===== src/rtl/ramarb2.sv =====
`timescale 1ns/1ps
`default_nettype none
// ============================================================================
// Module   : ramarb2
// Brief    : Two-master Wishbone arbiter in front of the PSRAM controller.
//            Build option RAMARB_ROUND_ROBIN_EN selects round-robin tie-break.
// Revision : 1.0 - initial release
// ============================================================================
module ramarb2 #(
  parameter int          AW          = 23,
  parameter int          DW          = 16,
  parameter int          SW          = 2,
  parameter int unsigned TURN_CYCLES = 1
) (
  input  logic          clk2x_i,
  input  logic          reset_i,
  input  logic          ram_busy_i,

  input  logic          m0_cyc_i,
  input  logic          m0_stb_i,
  input  logic          m0_we_i,
  input  logic [SW-1:0] m0_sel_i,
  input  logic [AW:1]   m0_adr_i,
  input  logic [DW-1:0] m0_dat_i,
  output logic [DW-1:0] m0_dat_o,
  output logic          m0_ack_o,

  input  logic          m1_cyc_i,
  input  logic          m1_stb_i,
  input  logic          m1_we_i,
  input  logic [SW-1:0] m1_sel_i,
  input  logic [AW:1]   m1_adr_i,
  input  logic [DW-1:0] m1_dat_i,
  output logic [DW-1:0] m1_dat_o,
  output logic          m1_ack_o,

  output logic          s_cyc_o,
  output logic          s_stb_o,
  output logic          s_we_o,
  output logic [SW-1:0] s_sel_o,
  output logic [AW:1]   s_adr_o,
  output logic [DW-1:0] s_dat_o,
  input  logic [DW-1:0] s_dat_i,
  input  logic          s_ack_i,

  output logic [1:0]    gnt_o
);

  localparam logic [1:0] c_st_idle = 2'd0;
  localparam logic [1:0] c_st_own0 = 2'd1;
  localparam logic [1:0] c_st_own1 = 2'd2;
  localparam logic [1:0] c_st_turn = 2'd3;

  localparam logic [2:0] c_turn_load = 3'(TURN_CYCLES);

  logic [1:0]    state_q, state_d;
  logic [2:0]    turn_cnt_q, turn_cnt_d;
  logic [DW-1:0] m0_dat_q, m0_dat_d;
  logic [DW-1:0] m1_dat_q, m1_dat_d;
  logic          w_own0, w_own1;
  logic          w_tie_to_m1;

`ifdef RAMARB_ROUND_ROBIN_EN
  logic          last_q, last_d;

  // last_q=1 means master 1 owned last, so master 0 takes the next tie.
  assign w_tie_to_m1 = ~last_q;
`else
  assign w_tie_to_m1 = 1'b0;
`endif

  assign w_own0 = (state_q == c_st_own0);
  assign w_own1 = (state_q == c_st_own1);

  always_comb begin
    state_d    = state_q;
    turn_cnt_d = turn_cnt_q;
`ifdef RAMARB_ROUND_ROBIN_EN
    last_d     = last_q;
`endif
    case (state_q)
      c_st_idle: begin
        if (!ram_busy_i) begin
          if (m0_cyc_i && m1_cyc_i) begin
            state_d = w_tie_to_m1 ? c_st_own1 : c_st_own0;
          end else if (m0_cyc_i) begin
            state_d = c_st_own0;
          end else if (m1_cyc_i) begin
            state_d = c_st_own1;
          end
        end
      end
      c_st_own0: begin
        if (!m0_cyc_i) begin
`ifdef RAMARB_ROUND_ROBIN_EN
          last_d = 1'b0;
`endif
          if (c_turn_load == 3'd0) begin
            state_d = c_st_idle;
          end else begin
            state_d    = c_st_turn;
            turn_cnt_d = c_turn_load;
          end
        end
      end
      c_st_own1: begin
        if (!m1_cyc_i) begin
`ifdef RAMARB_ROUND_ROBIN_EN
          last_d = 1'b1;
`endif
          if (c_turn_load == 3'd0) begin
            state_d = c_st_idle;
          end else begin
            state_d    = c_st_turn;
            turn_cnt_d = c_turn_load;
          end
        end
      end
      c_st_turn: begin
        // The final turnaround cycle is the one that sees a count of 1.
        if (turn_cnt_q <= 3'd1) begin
          state_d    = c_st_idle;
          turn_cnt_d = 3'd0;
        end else begin
          turn_cnt_d = turn_cnt_q - 3'd1;
        end
      end
      default: begin
        state_d    = c_st_idle;
        turn_cnt_d = 3'd0;
      end
    endcase
  end

  always_comb begin
    m0_dat_d = (w_own0 && s_ack_i) ? s_dat_i : m0_dat_q;
    m1_dat_d = (w_own1 && s_ack_i) ? s_dat_i : m1_dat_q;
  end

  always_ff @(posedge clk2x_i) begin
    if (reset_i) begin
      state_q    <= c_st_idle;
      turn_cnt_q <= 3'd0;
      m0_dat_q   <= '0;
      m1_dat_q   <= '0;
`ifdef RAMARB_ROUND_ROBIN_EN
      last_q     <= 1'b1;
`endif
    end else begin
      state_q    <= state_d;
      turn_cnt_q <= turn_cnt_d;
      m0_dat_q   <= m0_dat_d;
      m1_dat_q   <= m1_dat_d;
`ifdef RAMARB_ROUND_ROBIN_EN
      last_q     <= last_d;
`endif
    end
  end

  // Slave side is driven only by the current owner; everything else is zero.
  always_comb begin
    s_cyc_o  = 1'b0;
    s_stb_o  = 1'b0;
    s_we_o   = 1'b0;
    s_sel_o  = '0;
    s_adr_o  = '0;
    s_dat_o  = '0;
    m0_ack_o = 1'b0;
    m1_ack_o = 1'b0;
    if (w_own0) begin
      s_cyc_o  = m0_cyc_i;
      s_stb_o  = m0_stb_i;
      s_we_o   = m0_we_i;
      s_sel_o  = m0_sel_i;
      s_adr_o  = m0_adr_i;
      s_dat_o  = m0_dat_i;
      m0_ack_o = s_ack_i;
    end else if (w_own1) begin
      s_cyc_o  = m1_cyc_i;
      s_stb_o  = m1_stb_i;
      s_we_o   = m1_we_i;
      s_sel_o  = m1_sel_i;
      s_adr_o  = m1_adr_i;
      s_dat_o  = m1_dat_i;
      m1_ack_o = s_ack_i;
    end
  end

  assign m0_dat_o = w_own0 ? s_dat_i : m0_dat_q;
  assign m1_dat_o = w_own1 ? s_dat_i : m1_dat_q;
  assign gnt_o    = {w_own1, w_own0};

endmodule
`default_nettype wire


===== config.mk =====
export PLATFORM = asap7
export DESIGN_NAME = ramarb2
export DESIGN_NICKNAME = d
export VERILOG_FILES = /design/src/rtl/ramarb2.sv
export SDC_FILE = /design/constraint.sdc
export NUM_CORES = 1
export LEC_CHECK = 0
export ABC_AREA = 0
export BUFFER_PORTS_ARGS = -buffer_cell BUFx4_ASAP7_75t_R
export CAP_MARGIN = 10
export CORE_ASPECT_RATIO = 2
export CORE_MARGIN = 2
export CORE_UTILIZATION = 42
export CORNER = WC
export DETAILED_ROUTE_END_ITERATION = 8
export HOLD_SLACK_MARGIN = 15.0
export PLACE_DENSITY_LB_ADDON = 0.15
export REMOVE_ABC_BUFFERS = 1
export SYNTH_ARGS = -nofsm -noshare
export SYNTH_HDL_FRONTEND = slang
export SYNTH_SLANG_ARGS = --single-unit

===== constraint.sdc =====
# times in ps, capacitances in fF
create_clock -name clk2x_i -period 340 [get_ports clk2x_i]
set_input_delay 85 -clock clk2x_i [delete_from_list [all_inputs] [get_ports clk2x_i]]
set_output_delay 85 -clock clk2x_i [all_outputs]
set_load 2 [all_outputs]

===== asap7_excerpts/config.mk =====
# Some lines of asap7/config.mk
# A value set with ?= is a default, which the design's own settings replace.
export DONT_USE_CELLS          = *x1p*_ASAP7* *xp*_ASAP7*
export DONT_USE_CELLS          += SDF* ICG*
export IO_PLACER_H             ?= M4
export IO_PLACER_V             ?= M5
export MIN_ROUTING_LAYER       ?= M2
export MIN_CLK_ROUTING_LAYER   ?= M4
export MAX_ROUTING_LAYER       ?= M7

===== asap7_excerpts/tech.lef =====
# Some lines of asap7/lef/asap7_tech_1x_201209.lef
LAYER M2
  TYPE ROUTING ;
  DIRECTION HORIZONTAL ;
  WIDTH 0.018 ;
  PITCH 0.045 0.036 ;
END M2
LAYER M3
  TYPE ROUTING ;
  DIRECTION VERTICAL ;
  PITCH 0.036 ;
  WIDTH 0.018 ;
END M3
LAYER M4
  TYPE ROUTING ;
  DIRECTION HORIZONTAL ;
  PITCH 0.048 ;
  WIDTH 0.024 ;
END M4
LAYER M5
  TYPE ROUTING ;
  DIRECTION VERTICAL ;
  PITCH 0.048 ;
  WIDTH 0.024 ;
END M5
LAYER M6
  TYPE ROUTING ;
  DIRECTION HORIZONTAL ;
  PITCH 0.064 ;
  WIDTH 0.032 ;
END M6
LAYER M7
  TYPE ROUTING ;
  DIRECTION VERTICAL ;
  PITCH 0.064 ;
  WIDTH 0.032 ;
  TYPE ROUTING ;
  DIRECTION VERTICAL ;
END M7
# Some lines of asap7/lef/asap7sc7p5t_28_R_1x_220121a.lef
SITE asap7sc7p5t
  CLASS CORE ;
  SIZE 0.054 BY 0.270 ;
END asap7sc7p5t

===== asap7_excerpts/setRC.tcl =====
# Some lines of asap7/setRC.tcl
# Resistance in kohm and capacitance in fF, per um of wire. Final timing uses extracted values instead.
set_layer_rc -layer M2 -resistance 4.62311E-02 -capacitance 1.84542E-01
set_layer_rc -layer M3 -resistance 3.63251E-02 -capacitance 1.53955E-01
set_layer_rc -layer M4 -resistance 2.03083E-02 -capacitance 1.89434E-01
set_layer_rc -layer M5 -resistance 1.93005E-02 -capacitance 1.71593E-01
set_layer_rc -layer M6 -resistance 1.18619E-02 -capacitance 1.76146E-01
set_layer_rc -layer M7 -resistance 1.25311E-02 -capacitance 1.47030E-01
set_wire_rc -signal -resistance 3.23151E-02 -capacitance 1.73323E-01
set_wire_rc -clock -resistance 5.13971E-02 -capacitance 1.44549E-01

===== asap7_excerpts/cells.lib =====
/* Parts of the Liberty data used for synthesis and timing (excerpt, values as in the source).
   Cells: for some kinds of gate, the type with the most total area after synthesis (run 1). Some
   cells of the worst setup path after layout (run 1) are included. Some of that path's arcs have
   their delay table, with only the index points near the path's slews and loads. Where several
   tables fit an arc's edges, the slowest sets its delay; tables that set no delay on this path are
   left out. Further tables are examples, with their first few index points only. Units and nominal
   conditions, the same in each file, are given once. Everything else is left out. */
/* asap7/lib/NLDM/asap7sc7p5t_AO_RVT_SS_nldm_211120.lib.gz */
library (asap7sc7p5t_AO_RVT_SS_nldm_211120) {
  delay_model : table_lookup;
  capacitive_load_unit (1,ff);
  leakage_power_unit : "1pW";
  time_unit : "1ps";
  voltage_unit : "1V";
  input_threshold_pct_fall : 50;
  input_threshold_pct_rise : 50;
  nom_temperature : 100;
  nom_voltage : 0.63;
  output_threshold_pct_fall : 50;
  output_threshold_pct_rise : 50;
  slew_lower_threshold_pct_fall : 10;
  slew_lower_threshold_pct_rise : 10;
  slew_upper_threshold_pct_fall : 90;
  slew_upper_threshold_pct_rise : 90;
  operating_conditions (PVT_0P63V_100C) {
    process : 1;
    temperature : 100;
    voltage : 0.63;
  }
  cell (AO22x2_ASAP7_75t_R) {
    area : 0.1458;
    leakage_power () {
      value : 2634.74;
    }
    pin (Y) {
      direction : output;
      function : "(A1 * A2) + (B1 * B2)";
    }
    pin (A1) {
      direction : input;
      capacitance : 0.470834;
      rise_capacitance : 0.470834;
      fall_capacitance : 0.46931;
    }
    pin (A2) {
      direction : input;
      capacitance : 0.516788;
      rise_capacitance : 0.513191;
      fall_capacitance : 0.516788;
    }
    pin (B1) {
      direction : input;
      capacitance : 0.504317;
      rise_capacitance : 0.504317;
      fall_capacitance : 0.497997;
    }
    pin (B2) {
      direction : input;
      capacitance : 0.543511;
      rise_capacitance : 0.543511;
      fall_capacitance : 0.543232;
    }
  }
}
/* asap7/lib/NLDM/asap7sc7p5t_INVBUF_RVT_SS_nldm_220122.lib.gz */
library (asap7sc7p5t_INVBUF_RVT_SS_nldm_211120) {
  lu_table_template (delay_template_7x7_x1) {
    variable_1 : input_net_transition;
    variable_2 : total_output_net_capacitance;
  }
  cell (BUFx3_ASAP7_75t_R) {
    area : 0.08748;
    leakage_power () {
      value : 2828.85;
    }
    pin (Y) {
      direction : output;
      function : "A";
      timing () {
        related_pin : "A";
        timing_sense : positive_unate;
        timing_type : combinational;
        cell_fall (delay_template_7x7_x1) {
          index_1 ("20, 40, 80, 160");
          index_2 ("2.88, 5.76, 11.52, 23.04");
          values ( \
            "33.4763, 39.1304, 49.1311, 68.0859", \
            "40.4033, 46.0787, 56.0753, 74.8951", \
            "51.3206, 57.2445, 67.4644, 86.3942", \
            "65.5229, 72.0153, 82.5057, 101.724" \
          );
        }
      }
    }
    pin (A) {
      direction : input;
      capacitance : 0.587707;
      rise_capacitance : 0.587656;
      fall_capacitance : 0.587707;
    }
  }
  cell (BUFx4_ASAP7_75t_R) {
    area : 0.10206;
    pin (Y) {
      direction : output;
      function : "A";
      timing () {
        related_pin : "A";
        timing_sense : positive_unate;
        timing_type : combinational;
        cell_fall (delay_template_7x7_x1) {
          index_1 ("10, 20");
          index_2 ("2.88, 5.76, 11.52");
          values ( \
            "41.3493, 46.899, 55.8737", \
            "44.8485, 50.4083, 59.4001" \
          );
        }
      }
    }
    pin (A) {
      direction : input;
      capacitance : 0.511385;
      rise_capacitance : 0.511385;
      fall_capacitance : 0.510635;
    }
  }
}
/* asap7/lib/NLDM/asap7sc7p5t_OA_RVT_SS_nldm_211120.lib.gz */
library (asap7sc7p5t_OA_RVT_SS_nldm_211120) {
  lu_table_template (delay_template_7x7_x1) {
    variable_1 : input_net_transition;
    variable_2 : total_output_net_capacitance;
  }
  cell (OA211x2_ASAP7_75t_R) {
    area : 0.11664;
    leakage_power () {
      value : 2244.72;
    }
    pin (Y) {
      direction : output;
      function : "(A1 * B * C) + (A2 * B * C)";
    }
    pin (A1) {
      direction : input;
      capacitance : 0.452518;
      rise_capacitance : 0.450054;
      fall_capacitance : 0.452518;
    }
    pin (A2) {
      direction : input;
      capacitance : 0.481403;
      rise_capacitance : 0.481403;
      fall_capacitance : 0.480953;
    }
    pin (B) {
      direction : input;
      capacitance : 0.364942;
      rise_capacitance : 0.364942;
      fall_capacitance : 0.359935;
    }
    pin (C) {
      direction : input;
      capacitance : 0.375156;
      rise_capacitance : 0.375156;
      fall_capacitance : 0.368269;
    }
  }
  cell (OA21x2_ASAP7_75t_R) {
    area : 0.10206;
    pin (Y) {
      direction : output;
      function : "(A1 * B) + (A2 * B)";
      timing () {
        related_pin : "B";
        timing_sense : positive_unate;
        timing_type : combinational;
        when : "(A1 * !A2)";
        cell_fall (delay_template_7x7_x1) {
          index_1 ("5, 10, 20, 40");
          index_2 ("1.44, 2.88, 5.76");
          values ( \
            "24.9467, 29.4352, 37.1554", \
            "26.643, 31.1295, 38.8608", \
            "30.3804, 34.8714, 42.6134", \
            "37.3183, 41.8519, 49.6834" \
          );
        }
      }
    }
    pin (A1) {
      direction : input;
      capacitance : 0.513005;
      rise_capacitance : 0.508331;
      fall_capacitance : 0.513005;
    }
    pin (A2) {
      direction : input;
      capacitance : 0.542924;
      rise_capacitance : 0.542924;
      fall_capacitance : 0.542145;
    }
    pin (B) {
      direction : input;
      capacitance : 0.531608;
      rise_capacitance : 0.531608;
      fall_capacitance : 0.525547;
    }
  }
}
/* asap7/lib/NLDM/asap7sc7p5t_SEQ_RVT_SS_nldm_220123.lib */
library (asap7sc7p5t_SEQ_RVT_SS_nldm_220123) {
  lu_table_template (delay_template_7x7) {
    variable_1 : input_net_transition;
    variable_2 : total_output_net_capacitance;
  }
  power_lut_template (passive_power_template_7x1) {
    variable_1 : input_transition_time;
  }
  cell (DFFHQNx1_ASAP7_75t_R) {
    area : 0.2916;
    leakage_power () {
      value : 3148.24;
    }
    pin (QN) {
      direction : output;
      function : "IQN";
    }
    pin (CLK) {
      direction : input;
      capacitance : 0.446638;
      rise_capacitance : 0.446567;
      fall_capacitance : 0.446638;
      internal_power () {
        when : "(!D * !QN)";
        fall_power (passive_power_template_7x1) {
          index_1 ("5, 10, 20");
          values ( \
            "0.451302, 0.449199, 0.445102" \
          );
        }
      }
    }
    pin (D) {
      direction : input;
      capacitance : 0.524726;
      rise_capacitance : 0.524726;
      fall_capacitance : 0.518657;
    }
    ff (IQN,IQNN) {
      clocked_on : "CLK";
      next_state : "!D";
    }
  }
  cell (DFFHQNx2_ASAP7_75t_R) {
    area : 0.30618;
    pin (QN) {
      direction : output;
      function : "IQN";
      timing () {
        related_pin : "CLK";
        timing_sense : non_unate;
        timing_type : rising_edge;
        cell_fall (delay_template_7x7) {
          index_1 ("20, 40");
          index_2 ("2.88, 5.76, 11.52");
          values ( \
            "102.521, 117.31, 138.436", \
            "109.42, 124.205, 145.336" \
          );
        }
      }
    }
    pin (CLK) {
      direction : input;
      capacitance : 0.44817;
      rise_capacitance : 0.44817;
      fall_capacitance : 0.446599;
    }
    pin (D) {
      direction : input;
      capacitance : 0.52508;
      rise_capacitance : 0.52508;
      fall_capacitance : 0.519063;
    }
    ff (IQN,IQNN) {
      clocked_on : "CLK";
      next_state : "!D";
    }
  }
}
/* asap7/lib/NLDM/asap7sc7p5t_SIMPLE_RVT_SS_nldm_211120.lib.gz */
library (asap7sc7p5t_SIMPLE_RVT_SS_nldm_211120) {
  lu_table_template (delay_template_7x7_x1) {
    variable_1 : input_net_transition;
    variable_2 : total_output_net_capacitance;
  }
  cell (OR3x1_ASAP7_75t_R) {
    area : 0.08748;
    pin (Y) {
      direction : output;
      function : "(A) + (B) + (C)";
      timing () {
        related_pin : "B";
        timing_sense : positive_unate;
        timing_type : combinational;
        cell_fall (delay_template_7x7_x1) {
          index_1 ("40, 80");
          index_2 ("0.72, 1.44, 2.88");
          values ( \
            "49.9718, 55.5064, 64.4964", \
            "57.4705, 63.2275, 72.5394" \
          );
        }
      }
    }
    pin (A) {
      direction : input;
      capacitance : 0.549179;
      rise_capacitance : 0.549179;
      fall_capacitance : 0.548439;
    }
    pin (B) {
      direction : input;
      capacitance : 0.510903;
      rise_capacitance : 0.504309;
      fall_capacitance : 0.510903;
    }
    pin (C) {
      direction : input;
      capacitance : 0.511424;
      rise_capacitance : 0.50249;
      fall_capacitance : 0.511424;
    }
  }
  cell (OR4x1_ASAP7_75t_R) {
    area : 0.10206;
    leakage_power () {
      value : 1032.95;
    }
    pin (Y) {
      direction : output;
      function : "(A) + (B) + (C) + (D)";
    }
    pin (A) {
      direction : input;
      capacitance : 0.553988;
      rise_capacitance : 0.553988;
      fall_capacitance : 0.55117;
    }
    pin (B) {
      direction : input;
      capacitance : 0.50988;
      rise_capacitance : 0.503481;
      fall_capacitance : 0.50988;
    }
    pin (C) {
      direction : input;
      capacitance : 0.505853;
      rise_capacitance : 0.497947;
      fall_capacitance : 0.505853;
    }
    pin (D) {
      direction : input;
      capacitance : 0.524946;
      rise_capacitance : 0.515291;
      fall_capacitance : 0.524946;
    }
  }
}

# [Yosys cells after proc, flatten, opt, wreduce, memory -nomap -nowiden]
# Index checks and enable logic that the tools add are counted.
[word_totals] reg_bits=37 in_bits=108 out_inout_bits=80 wordCells=50
[classes] n_addsub=1 order_cmp=1 eq_ne=8 mux=29 n_reduce_logical=7
[ops] cell="16-bit 2-to-1 mux" count=4
[ops] cell="23-bit 2-to-1 mux" count=2
[ops] cell="2-bit 2-to-1 mux" count=9
[ops] cell="1-bit 2-to-1 mux" count=9
[ops] cell="3-bit 2-to-1 mux" count=3
[ops] cell="3-bit one-hot mux with 3 select lines" count=1
[ops] cell="2-bit != test (second input constant)" count=4
[ops] cell="2-bit one-hot mux with 4 select lines" count=1
[ops] cell="5-bit AND reduction" count=1
[ops] cell="2-bit equality test (second input constant)" count=2
[ops] cell="4-bit != test (second input constant)" count=1
[ops] cell="3-bit by 1-bit less-or-equal comparator with 1-bit output (second input constant)" count=1
[ops] cell="1-bit logical AND" count=3
[ops] cell="3-bit AND reduction" count=1
[ops] cell="3-bit nonzero test" count=1
[ops] cell="3-bit by 1-bit subtractor with 3-bit output (second input constant)" count=1
[ops] cell="2-bit by 1-bit equality test with 1-bit output (second input constant)" count=1
[ops] cell="2-bit zero test" count=1

# [Longest topological paths before layout]
# Gate-level depths: netlist (run 1).
[depth] ltp_word=5 mapped_depth=5 ltp_nobuf=3

# [Worst setup path before layout (run 1)]
# OpenSTA, ideal clock, no wires.
[synth_timing] path_type="reg2out" start="register state_q[1]" end="output port s_adr_o[10] (netlist name)" t_arrival_ps=298.8 t_required_ps=255.0 path_slack_ps=-43.8 stages_incl_launch_ff=6 path_buffers=2 path_cell_list="DFFHQNx1 -> INVx3 -> BUFx6f -> AND2x4 -> BUFx2 -> AO22x2"
[synth_between] elab_chain_len=3 word_cells_on_any_way=4 cone_classes="2 x eq/ne; 2 x mux"
[synth_rtl] element="from (decl)" line_no="56" source="logic [1:0] state_q, state_d;"
[synth_rtl] element="from (signal assigned)" line_no="142" source="state_q <= c_st_idle;"
[synth_rtl] element="from (signal assigned)" line_no="150" source="state_q <= state_d;"
[synth_rtl] element="2-bit equality test" line_no="73" source="assign w_own1 = (state_q == c_st_own1);"
[synth_rtl] element="23-bit 2-to-1 mux" line_no="178" source="end else if (w_own1) begin"
[synth_rtl] element="23-bit 2-to-1 mux (*)" line_no="170" source="if (w_own0) begin"
[synth_rtl] element="to (decl)" line_no="41" source="output logic [AW:1] s_adr_o,"
# Mark *: on every way between the ends. The rest lies on a longest branch, timed or not.

# [Worst setup path after layout (run 1)]
[layout_timing] start="register state_q[1]" end="output port m1_dat_o[6]"
[layout_between] elab_chain_len=2
[layout_rtl] element="2-bit equality test" line_no="73"
[layout_rtl] element="16-bit 2-to-1 mux" line_no="190" source="assign m1_dat_o = w_own1 ? s_dat_i : m1_dat_q;"
[layout_rtl] element="to (decl)" line_no="34" source="output logic [DW-1:0] m1_dat_o,"
# No other way between the ends.

# [Use of the excerpt's cells after synthesis (run 1)]
[synth_cell_usage] cell="DFFHQNx1" count=37 total_area_um2=10.789
[synth_cell_usage] cell="AO22x2" count=40 total_area_um2=5.832
[synth_cell_usage] cell="OA211x2" count=34 total_area_um2=3.966
[synth_cell_usage] cell="OA21x2" count=33 total_area_um2=3.368
[synth_cell_usage] cell="OR4x1" count=32 total_area_um2=3.266
[synth_cell_usage] cell="OR3x1" count=33 total_area_um2=2.887
[synth_cell_usage] cell="BUFx3" count=27 total_area_um2=2.362
[synth_cell_usage] cell="other types (20)" count=108 total_area_um2=8.821
[synth_cell_usage] cell="all cells" count=344 total_area_um2=41.291

# [Slew, load and delay along the final worst setup path (run 1)]
# With extracted wires. A load is pins plus wire; the timer also models wire resistance, so a delay can differ from the table's value at that load.
[layout_launch] path_type="reg2out" launch_clk_at_ps=79.6
[layout_arcs] cell="DFFHQNx2" pins="CLK -> QN" edges="rise -> fall" wire_delay_in_ps=0.0 input_slew_ps=33.2 fanout=5 output_load_fF=4.63 cell_delay_ps=115.9
[layout_arcs] cell="BUFx3" pins="A -> Y" edges="fall -> fall" wire_delay_in_ps=0.2 input_slew_ps=60.8 fanout=16 output_load_fF=11.45 cell_delay_ps=60.3
[layout_arcs] cell="OR3x1" pins="B -> Y" edges="fall -> fall" wire_delay_in_ps=2.0 input_slew_ps=49.4 fanout=1 output_load_fF=0.65 cell_delay_ps=51.2
[layout_arcs] cell="OA21x2" pins="B -> Y" edges="fall -> fall" wire_delay_in_ps=0.1 input_slew_ps=18.3 fanout=1 output_load_fF=0.52 cell_delay_ps=26.9
[layout_arcs] cell="BUFx4" pins="A -> Y" edges="fall -> fall" wire_delay_in_ps=0.0 input_slew_ps=13.2 fanout=1 output_load_fF=3.00 cell_delay_ps=42.5
[layout_path_end] t_arrival_ps=379.2 t_required_ps=255.0 path_slack_ps=-124.2

==> flow_summary.ini, run 1 <==
[run_status]
status = finished with violations
violations = setup timing

[clock_network]
htreeDepth = 2
clock-sinks = 37
clkLatencyLatePin_ps = 80
clockBufferDepth = 2
cts_root_buf = BUFx4
clk_pin_slew_ps = 33
cts_buffers = 5
cts_tree = built
holdBufCountCts = 0

[floorplan]
die_area_um2 = 198
initial_core_util_pct = 43.4
die-width_um = 11.0
die_y_um = 18.0
num_rows = 51
core_area_um2 = 95.2
num_io_pins = 188

[routing]
num_vias = 3952
wl_m4_um = 202
detail-route-antenna-nets = 0
wl_per_cell_um = 2.37
first_iter_violations = 190
first_pass_iters = 3
drt-total-wl_mm = 1.43
vias_per_cell = 6.54
wl_m3_um = 638
wl_m2_um = 530
drcViolationCount = 0

[logic_synthesis]
ys_warn_count = 1
synthTopCellsByArea = DFFHQNx1 (26%), AO22x2 (14%), OA211x2 (9.6%)
syn_area_um2 = 41.3
synthArstFlopShare_pct = 0
synth_area_leader_cell = DFFHQNx1
avgSynthCellArea_um2 = 0.120
yosysSeqAreaShare_pct = 26.1
synth-main-ff-cell = DFFHQNx1
synth_cell_types = 27
synth_common_cells = AO22x2 (40), DFFHQNx1 (37), INVx1 (37)
syn_inst = 344
synth.top_cell.area_share_pct = 26.1
ys_ff_latch = 37
synth_most_common_cell = AO22x2

[critical_path]
cp_num_buf_inv = 2
cp_max_fo = 16
path_delay_family = flip-flops
r2r.worst_path.cells = 5
start_kind = flop
cp-end-kind = output port
r2r_start = state_q[1]$_SDFFE_PP0P_
rr_endpoint = turn_cnt_q[1]$_SDFFE_PP0P_
endpoint = m1_dat_o[6]
crit_arrival_ps = 379
cp.required_ps = 255
cpPeakStageDelay_ps = 116
crit_slowest_cell = DFFHQNx2
crit_start = state_q[1]$_SDFFE_PP0P_
crit_type = reg2out
path_cells = BUFx3 > OR3x1 > OA21x2 > BUFx4
worst-path-stages = 4
r2r_slack_ps = -43

[layout]
final_core_util_pct = 68.1
syn_to_final_growth_pct = 56.9
fin_cells = 604
diodes = 0
nets = 609
drive_above_1_share_pct = 70.1
finalInstanceArea_um2 = 64.8

[power]
pwr-share-clk_pct = 17.7
pwr-share-comb_pct = 52.4
ir_drop_uv = 1960
power_leakage_nw = 1120
switchingPower_mw = 0.111
pwr_density_cell_mw_per_mm2 = 5880
switching_share_pct = 29.2
cellInternalPower_mw = 0.269
finalPower_mw = 0.381
seqPwrFrac_pct = 29.9

[sta]
setup_ws_ps = -124
finalCritPeriodShare_pct = 137
clock_skew_ps = 5.51
setup-violations-final = 86
rsz0062_at_grt = true
timing.setup.tns_ps = -8947
hold_ws_ps = 31.4
slew_viol_final = 0
relSlewSlack_pct = 46.9
finalHoldViolations = 0
fmax_ghz = 2.15
fin_crit_ps = 464
worst_pin_slew_ps = 170

[placed_design]
dpl.cell_count = 595
gp_congestion = 0.556
dpl_cell_area_um2 = 60.2
dp_hpwl_mm = 1.16
dp_slack_ps = -33.7
io_buffers = 187

[global_route]
grt_pass1_wl_mm = 2.14
grt_pass1_vias = 3614
grt-ovfl-total = 0
grt_use_total_pct = 8.42
grt_max_degree = 33

[job]
cap_viol_max_count = 0

[worst_hold_path]
hp-class = in2reg
hp-start = reset_i
## placed cells by master, fill, tap and decap left out, drive strengths merged, types with 2 or more instances in the layout
cell,Yosys,routed
BUF,70,228
AO22,44,44
INV,40,40
DFFHQN,37,37
OA211,34,34
OR3,33,33
OA21,33,33
OR4,32,32
NAND2,4,4
AND3,4,4
AND2,3,3
AO21,2,2
OR2,2,2
## how the worst min path moves through the flow
stage          cells after the start                         end  slack, ps
2_1_floorplan                      1  turn_cnt_q[0]$_SDFFE_PP0P_         82
3_3_place_gp                       1  turn_cnt_q[0]$_SDFFE_PP0P_         98
3_5_place_dp                       1  turn_cnt_q[0]$_SDFFE_PP0P_        100
4_1_cts                            2  turn_cnt_q[0]$_SDFFE_PP0P_         29
5_1_grt                            2  turn_cnt_q[0]$_SDFFE_PP0P_         26
6_report                           2  turn_cnt_q[0]$_SDFFE_PP0P_         31
## layer usage
metal  up-vias  global-route usage (%)  share of wire [%]
M1        1540                       -                  -
M4          61                    5.44                 14
M2        2040                    17.7                 37
M3         311                    15.9                 45
M6           0                       0                  0
M7           -                       0                  0
M5           0                    2.28                4.3
## flip-flops by register name, indices dropped and copies added, names as in the netlist
name,count
turn_cnt_q,3
m0_dat_q,16
m1_dat_q,16
state_q,2
## layout make-up
type / instances / area [µm²]
flip-flops and latches: 37 / 10.8
clock buffers: 8 / 0.860
repair buffers: 220 / 25.9
multi-input cells: 197 / 22.4
fillers: 490 / 30.4
well taps: 102 / 2.97
inverters: 40 / 1.82
## power groups by stage
stage | clock network, mW | registers [mW] | logic (mW)
detailed placement | 0 | 0.118 | 0.178
CTS | 0.0684 | 0.114 | 0.188
global route | 0.0719 | 0.114 | 0.208
floorplan | 0 | 0.122 | 0.0787
finish | 0.0674 | 0.114 | 0.200
global placement | 0 | 0.118 | 0.177
## kinds of logic (layout without fill, tap and decap cells)
| kind of cell | count (synthesis) | in the layout | synth area share, % |
|---|---|---|---|
| and+or+nand+nor | 80 | 80 | 19.0 |
| AOI/OAI and AO/OA | 117 | 117 | 35.0 |
| DFF | 37 | 37 | 26.1 |
| buffers and inverters | 110 | 268 | 19.9 |
## what timing repair did
item	4_1_cts	5_1_grt
resized for setup	64	77
pin swaps	1	1
setup buffers	0	0
gates cloned	1	0
endpoints found under the setup margin	96	115
## worst reg2reg max path: stages, from the launching register on
cell      delay, ps
DFFHQNx2        116
BUFx3            61
BUFx2            56
AO21x1           42
AO32x1           45
AO33x2           57
Note: power is estimated with default switching activity, not from simulation.
==> run 2: changes to the inputs <==
--- a/config.mk
+++ b/config.mk
@@ -8,9 +8,11 @@
 export ABC_AREA = 0
 export BUFFER_PORTS_ARGS = -buffer_cell BUFx4_ASAP7_75t_R
 export CAP_MARGIN = 10
+export CELL_PAD_IN_SITES_DETAIL_PLACEMENT = 0
+export CELL_PAD_IN_SITES_GLOBAL_PLACEMENT = 1
 export CORE_ASPECT_RATIO = 2
 export CORE_MARGIN = 2
-export CORE_UTILIZATION = 42
+export CORE_UTILIZATION = 30
 export CORNER = WC
 export DETAILED_ROUTE_END_ITERATION = 8
 export HOLD_SLACK_MARGIN = 15.0
==> run 2 against run 1 <==
Sequential share of layout area fell by 0.56 points. Fmax fell by 1.3%. Wire length rose by 6.4%. Largest power group unchanged. Count of clock-buffer cells in the layout did not move. The flow still finishes with violations (setup timing). Die area rose by 28%. Critical path depth rose by 1.
==> flow_summary.ini, run 2 (synthesis gave the netlist of run 1 again) <==
[run_status]
status = finished with violations
violations = setup timing

[clock_network]
cts_root_buf = BUFx4
cts_tree = built
cts_buffers = 5
clk_pin_slew_ps = 35
clock-sinks = 37
clockBufferDepth = 2
clkLatencyLatePin_ps = 81
htreeDepth = 2

[layout]
finalInstanceArea_um2 = 67.0
nets = 617
layout_common_cells = BUFx4 (139), BUFx6f (64), AO22x2 (44)
final_core_util_pct = 50.4
nFillCells = 724
reg_top3 = m0_dat_q x16, m1_dat_q x16, turn_cnt_q x3
seq_area_um2 = 10.8
multiInputGateArea_um2 = 22.5
drive_above_1_share_pct = 71.0
final_common_cell = BUFx4
diodes = 0
fin_cells = 630
syn_to_final_growth_pct = 62.3

[floorplan]
num_rows = 60
initial_core_util_pct = 31.1
num_io_pins = 188
core_area_um2 = 133
die-width_um = 12.3
die_area_um2 = 253
die_y_um = 20.6

[sta]
relSlewSlack_pct = 45.3
slew_viol_final = 0
setup_ws_ps = -130
finalCritPeriodShare_pct = 138
fmax_ghz = 2.13
worst_pin_slew_ps = 175
rsz0062_at_grt = true
clock_skew_ps = 4.55
setup-violations-final = 109
finalHoldViolations = 0
fin_crit_ps = 470

[worst_hold_path]
hold_depth = 2
hold_end = turn_cnt_q[0]$_SDFFE_PP0P_
hp-start = reset_i
hp-class = in2reg

[critical_path]
crit_type = reg2out
path_cells = BUFx6f > BUFx12f > OR3x1 > OA21x2 > BUFx4
rr_endpoint = turn_cnt_q[1]$_SDFFE_PP0P_
cp_max_fo = 8
cp.required_ps = 255
r2r_slack_ps = -101
cpPeakStageDelay_ps = 117
crit_arrival_ps = 385
start_kind = flop
r2r_start = state_q[0]$_SDFFE_PP0P_
cp_num_buf_inv = 3
crit_start = state_q[0]$_SDFFE_PP0P_
cp-end-kind = output port
r2r.worst_path.cells = 9
crit_slowest_cell = DFFHQNx2
path_delay_family = flip-flops

[placed_design]
gp_congestion = 0.522
dpl_cell_area_um2 = 60.3
dpl.cell_count = 607
io_buffers = 187
dp_hpwl_mm = 1.19

[global_route]
grt_pass1_wl_mm = 2.16
grt_use_total_pct = 6.71
grt_max_degree = 33
grt-ovfl-total = 0
grt_pass1_vias = 3652

[routing]
first_pass_iters = 4
wl_m4_um = 217
drcViolationCount = 0
drt-total-wl_mm = 1.53
wl_m2_um = 553
wl_m3_um = 653
first_iter_violations = 63
detail-route-antenna-nets = 0
wl_per_cell_um = 2.42
vias_per_cell = 6.35
num_vias = 3998

[power]
switchingPower_mw = 0.116
ir_drop_uv = 2160
pwr_density_cell_mw_per_mm2 = 5940
seqPwrFrac_pct = 28.6
pwr-share-comb_pct = 52.2
power_leakage_nw = 1150
switching_share_pct = 29.0
pwr-share-clk_pct = 19.3
cellInternalPower_mw = 0.282

[job]
cap_viol_max_count = 0
[run 2: stage by stage]
stage                     total power, mW  TNS (ps)  hold slack, ps  worst slack [ps]
after floorplan                     0.201    -28622            81.5              -296
after global placement              0.294     -2376            96.9             -35.5
after detailed placement            0.295     -2630            98.6             -38.7
after CTS                           0.382     -9803            24.1              -130
after global routing                0.412    -11641            23.1              -143
final                               0.398    -10213            25.4              -130
[run 2: worst max-delay path by stage]
stage	endpoint	slack, ps	cells after the start
floorplan	s_adr_o[20]	-296	3
global placement	m0_dat_o[4]	-36	4
detailed placement	m0_dat_o[7]	-39	4
CTS	s_cyc_o	-130	5
global route	m0_dat_o[4]	-143	5
finish	m0_dat_o[4]	-130	5
[run 2: per-layer routing]
layer  share of wire [%]  vias to the layer above  GRT usage (%)
M2                    36                     2068           14.1
M5                   6.5                        2           3.19
M4                    14                       81           3.84
M7                     0                        -              0
M3                    43                      289           12.1
M6                     0                        2              0
M1                     -                     1556              -
[run 2: area by class of cell]
class	count	area share, %
flip-flops and latches	37	16.1
repair buffers	228	40.9
clock buffers	8	1.48
multi-input cells	197	33.6
inverters	40	2.72
well taps	120	5.22
[run 2: worst register-to-register path: stages (launching register included)]
cell	delay [ps]
DFFHQNx2	117
BUFx6f	43
BUFx6f	28
BUFx12f	26
BUFx6f	26
BUFx6f	26
BUFx12f	26
AO21x1	38
AO32x1	48
AO33x2	59
[run 2: timing repair]
item,CTS,global route
setup buffers,4,9
gates cloned,0,3
setup endpoints to repair,103,115
resized for setup,77,86
hold buffers,0,0
pin swaps,1,22
[run 2: power groups by stage]
| stage | Clock, mW | Combinational, mW | Sequential (mW) |
|---|---|---|---|
| finish | 0.0767 | 0.208 | 0.114 |
| global route | 0.0813 | 0.217 | 0.114 |
| CTS | 0.0779 | 0.190 | 0.114 |
| detailed placement | 0 | 0.177 | 0.118 |
| global placement | 0 | 0.177 | 0.118 |
| floorplan | 0 | 0.0787 | 0.122 |
==> run 3: changes to the inputs <==
--- a/config.mk
+++ b/config.mk
@@ -18,6 +18,7 @@
 export HOLD_SLACK_MARGIN = 15.0
 export PLACE_DENSITY_LB_ADDON = 0.15
 export REMOVE_ABC_BUFFERS = 1
+export SETUP_SLACK_MARGIN = 40.0
 export SYNTH_ARGS = -nofsm -noshare
 export SYNTH_HDL_FRONTEND = slang
 export SYNTH_SLANG_ARGS = --single-unit
==> run 3 against run 2 <==
The run still ends with setup timing unresolved. Critical endpoint unchanged. Clock power barely moved. Final area shrank 2.5%. Sequential power about the same. Hold slack worse by 0.24 ps. Combinational power fell by 4%. Die area did not move. Largest power group unchanged. Largest cell class unchanged. Global-route usage barely moved. Critical path depth unchanged. Register-to-register slack better by 17 ps.
==> flow_summary.ini, run 3 (synthesis gave the netlist of run 1 again) <==
[worst_hold_path]
hold_end = turn_cnt_q[0]$_SDFFE_PP0P_
hp-class = in2reg
hp-start = reset_i
hold_depth = 2

[critical_path]
r2r_slack_ps = -83
crit_type = reg2out
cp.required_ps = 255
cp-end-kind = output port
r2r.worst_path.cells = 8
crit_arrival_ps = 385
rr_endpoint = turn_cnt_q[1]$_SDFFE_PP0P_
r2r_start = state_q[0]$_SDFFE_PP0P_
start_kind = flop
cp_max_fo = 8

[layout]
drive_above_1_share_pct = 70.2
diodes = 0
final_common_cell = BUFx4
layout_common_cells = BUFx4 (139), BUFx6f (63), AO22x2 (44)
syn_to_final_growth_pct = 58.3
finalInstanceArea_um2 = 65.3
nets = 610
reg_top3 = m0_dat_q x16, m1_dat_q x16, turn_cnt_q x3

[sta]
fmax_ghz = 2.13
finalHoldViolations = 0
rsz0062_at_grt = true
hold_ws_ps = 25.2
clock_skew_ps = 4.96
timing.setup.tns_ps = -9742
setup_ws_ps = -130
worst_pin_slew_ps = 177
relSlewSlack_pct = 44.8
finalCritPeriodShare_pct = 138
slew_viol_final = 0
fin_crit_ps = 470
setup-violations-final = 89

[global_route]
grt_pass1_vias = 3659
grt-ovfl-total = 0
grt_use_total_pct = 6.72
grt_pass1_wl_mm = 2.16
grt_max_degree = 33

[routing]
wl_m4_um = 212
num_vias = 3961
drt-total-wl_mm = 1.51
detail-route-antenna-nets = 0
wl_m3_um = 648
wl_per_cell_um = 2.43
drcViolationCount = 0
first_pass_iters = 2
wl_m2_um = 550
first_iter_violations = 60
vias_per_cell = 6.36

[clock_network]
clkLatencyLatePin_ps = 81
htreeDepth = 2
cts_buffers = 5
clockBufferDepth = 2
cts_tree = built
clock-sinks = 37
clk_pin_slew_ps = 36
holdBufCountCts = 0
cts_root_buf = BUFx4

[floorplan]
initial_core_util_pct = 31.1
num_io_pins = 188
core_area_um2 = 133
die_area_um2 = 253
die_y_um = 20.6
num_rows = 60
die-width_um = 12.3

[power]
ir_drop_uv = 2170
pwr_density_cell_mw_per_mm2 = 5970
pwr-share-clk_pct = 19.7
seqPwrFrac_pct = 29.2
switching_share_pct = 29.2
pwr-share-comb_pct = 51.1
switchingPower_mw = 0.114
power_leakage_nw = 1110
cellInternalPower_mw = 0.275

[placed_design]
io_buffers = 187
dp_slack_ps = -38.7
dp_hpwl_mm = 1.19
gp_congestion = 0.522
dpl_cell_area_um2 = 60.3

[run_status]
violations = setup timing
status = finished with violations

[job]
cap_viol_max_count = 0
[run 3: cell count changes in the layout (fill, tap and decap cells not counted), sizes merged]
cell	change
BUF	-7
[run 3: per-layer routing]
metal | up-vias | global-route usage (%) | share of wire [%]
M7 | - | 0 | 0
M6 | 2 | 0 | 0
M5 | 2 | 3.19 | 6.6
M4 | 81 | 3.71 | 14
M3 | 288 | 12.1 | 43
M2 | 2046 | 14.2 | 36
M1 | 1542 | - | -
[run 3: layout make-up]
cell class / count / area (µm²)
clock buffers: 8 / 0.991
fillers: 723 / 67.6
inverters: 40 / 1.82
multi-input cells: 197 / 22.3
flip-flops and latches: 37 / 10.8
well taps: 120 / 3.50
repair buffers: 221 / 25.9
[run 3: worst max-delay path, stage by stage, from the launching register on]
cell      delay, ps
DFFHQNx2        117
BUFx6f           44
BUFx12f          29
OR3x1            44
OA21x2           27
BUFx4            41
[run 3: power by group through the flow]
| stage | sequential (mW) | clock [mW] | combinational [mW] |
|---|---|---|---|
| 3_3_place_gp | 0.118 | 0 | 0.177 |
| 2_1_floorplan | 0.122 | 0 | 0.0787 |
| 5_1_grt | 0.114 | 0.0813 | 0.208 |
| 6_report | 0.114 | 0.0767 | 0.199 |
| 4_1_cts | 0.114 | 0.0779 | 0.190 |
| 3_5_place_dp | 0.118 | 0 | 0.177 |
[run 3: through the flow]
step | utilization, % | power (mW) | instances
floorplan | - | 0.201 | 274
global placement | 45.3 | 0.294 | 607
detailed placement | 45.3 | 0.295 | 607
CTS | 47.7 | 0.382 | 619
global route | 49.1 | 0.403 | 623
finish | 49.1 | 0.390 | 623
[run 3: how the worst max path moves through the flow]
stage                                  startpoint          end  slack (ps)
final                     state_q[0]$_SDFFE_PP0P_  m0_dat_o[4]        -130
after global routing      state_q[0]$_SDFFE_PP0P_  m0_dat_o[4]        -143
after CTS                 state_q[0]$_SDFFE_PP0P_      s_cyc_o        -130
after detailed placement  state_q[0]$_SDFFE_PP0P_  m0_dat_o[7]         -39
after global placement    state_q[0]$_SDFFE_PP0P_  m0_dat_o[4]         -36
after floorplan           state_q[1]$_SDFFE_PP0P_  s_adr_o[20]        -296
[run 3: what timing repair did]
item	4_1_cts	5_1_grt
gates resized for setup	78	55
setup buffers	4	2
cloned	0	2
pin swaps	1	2
endpoints found under the setup margin	117	117
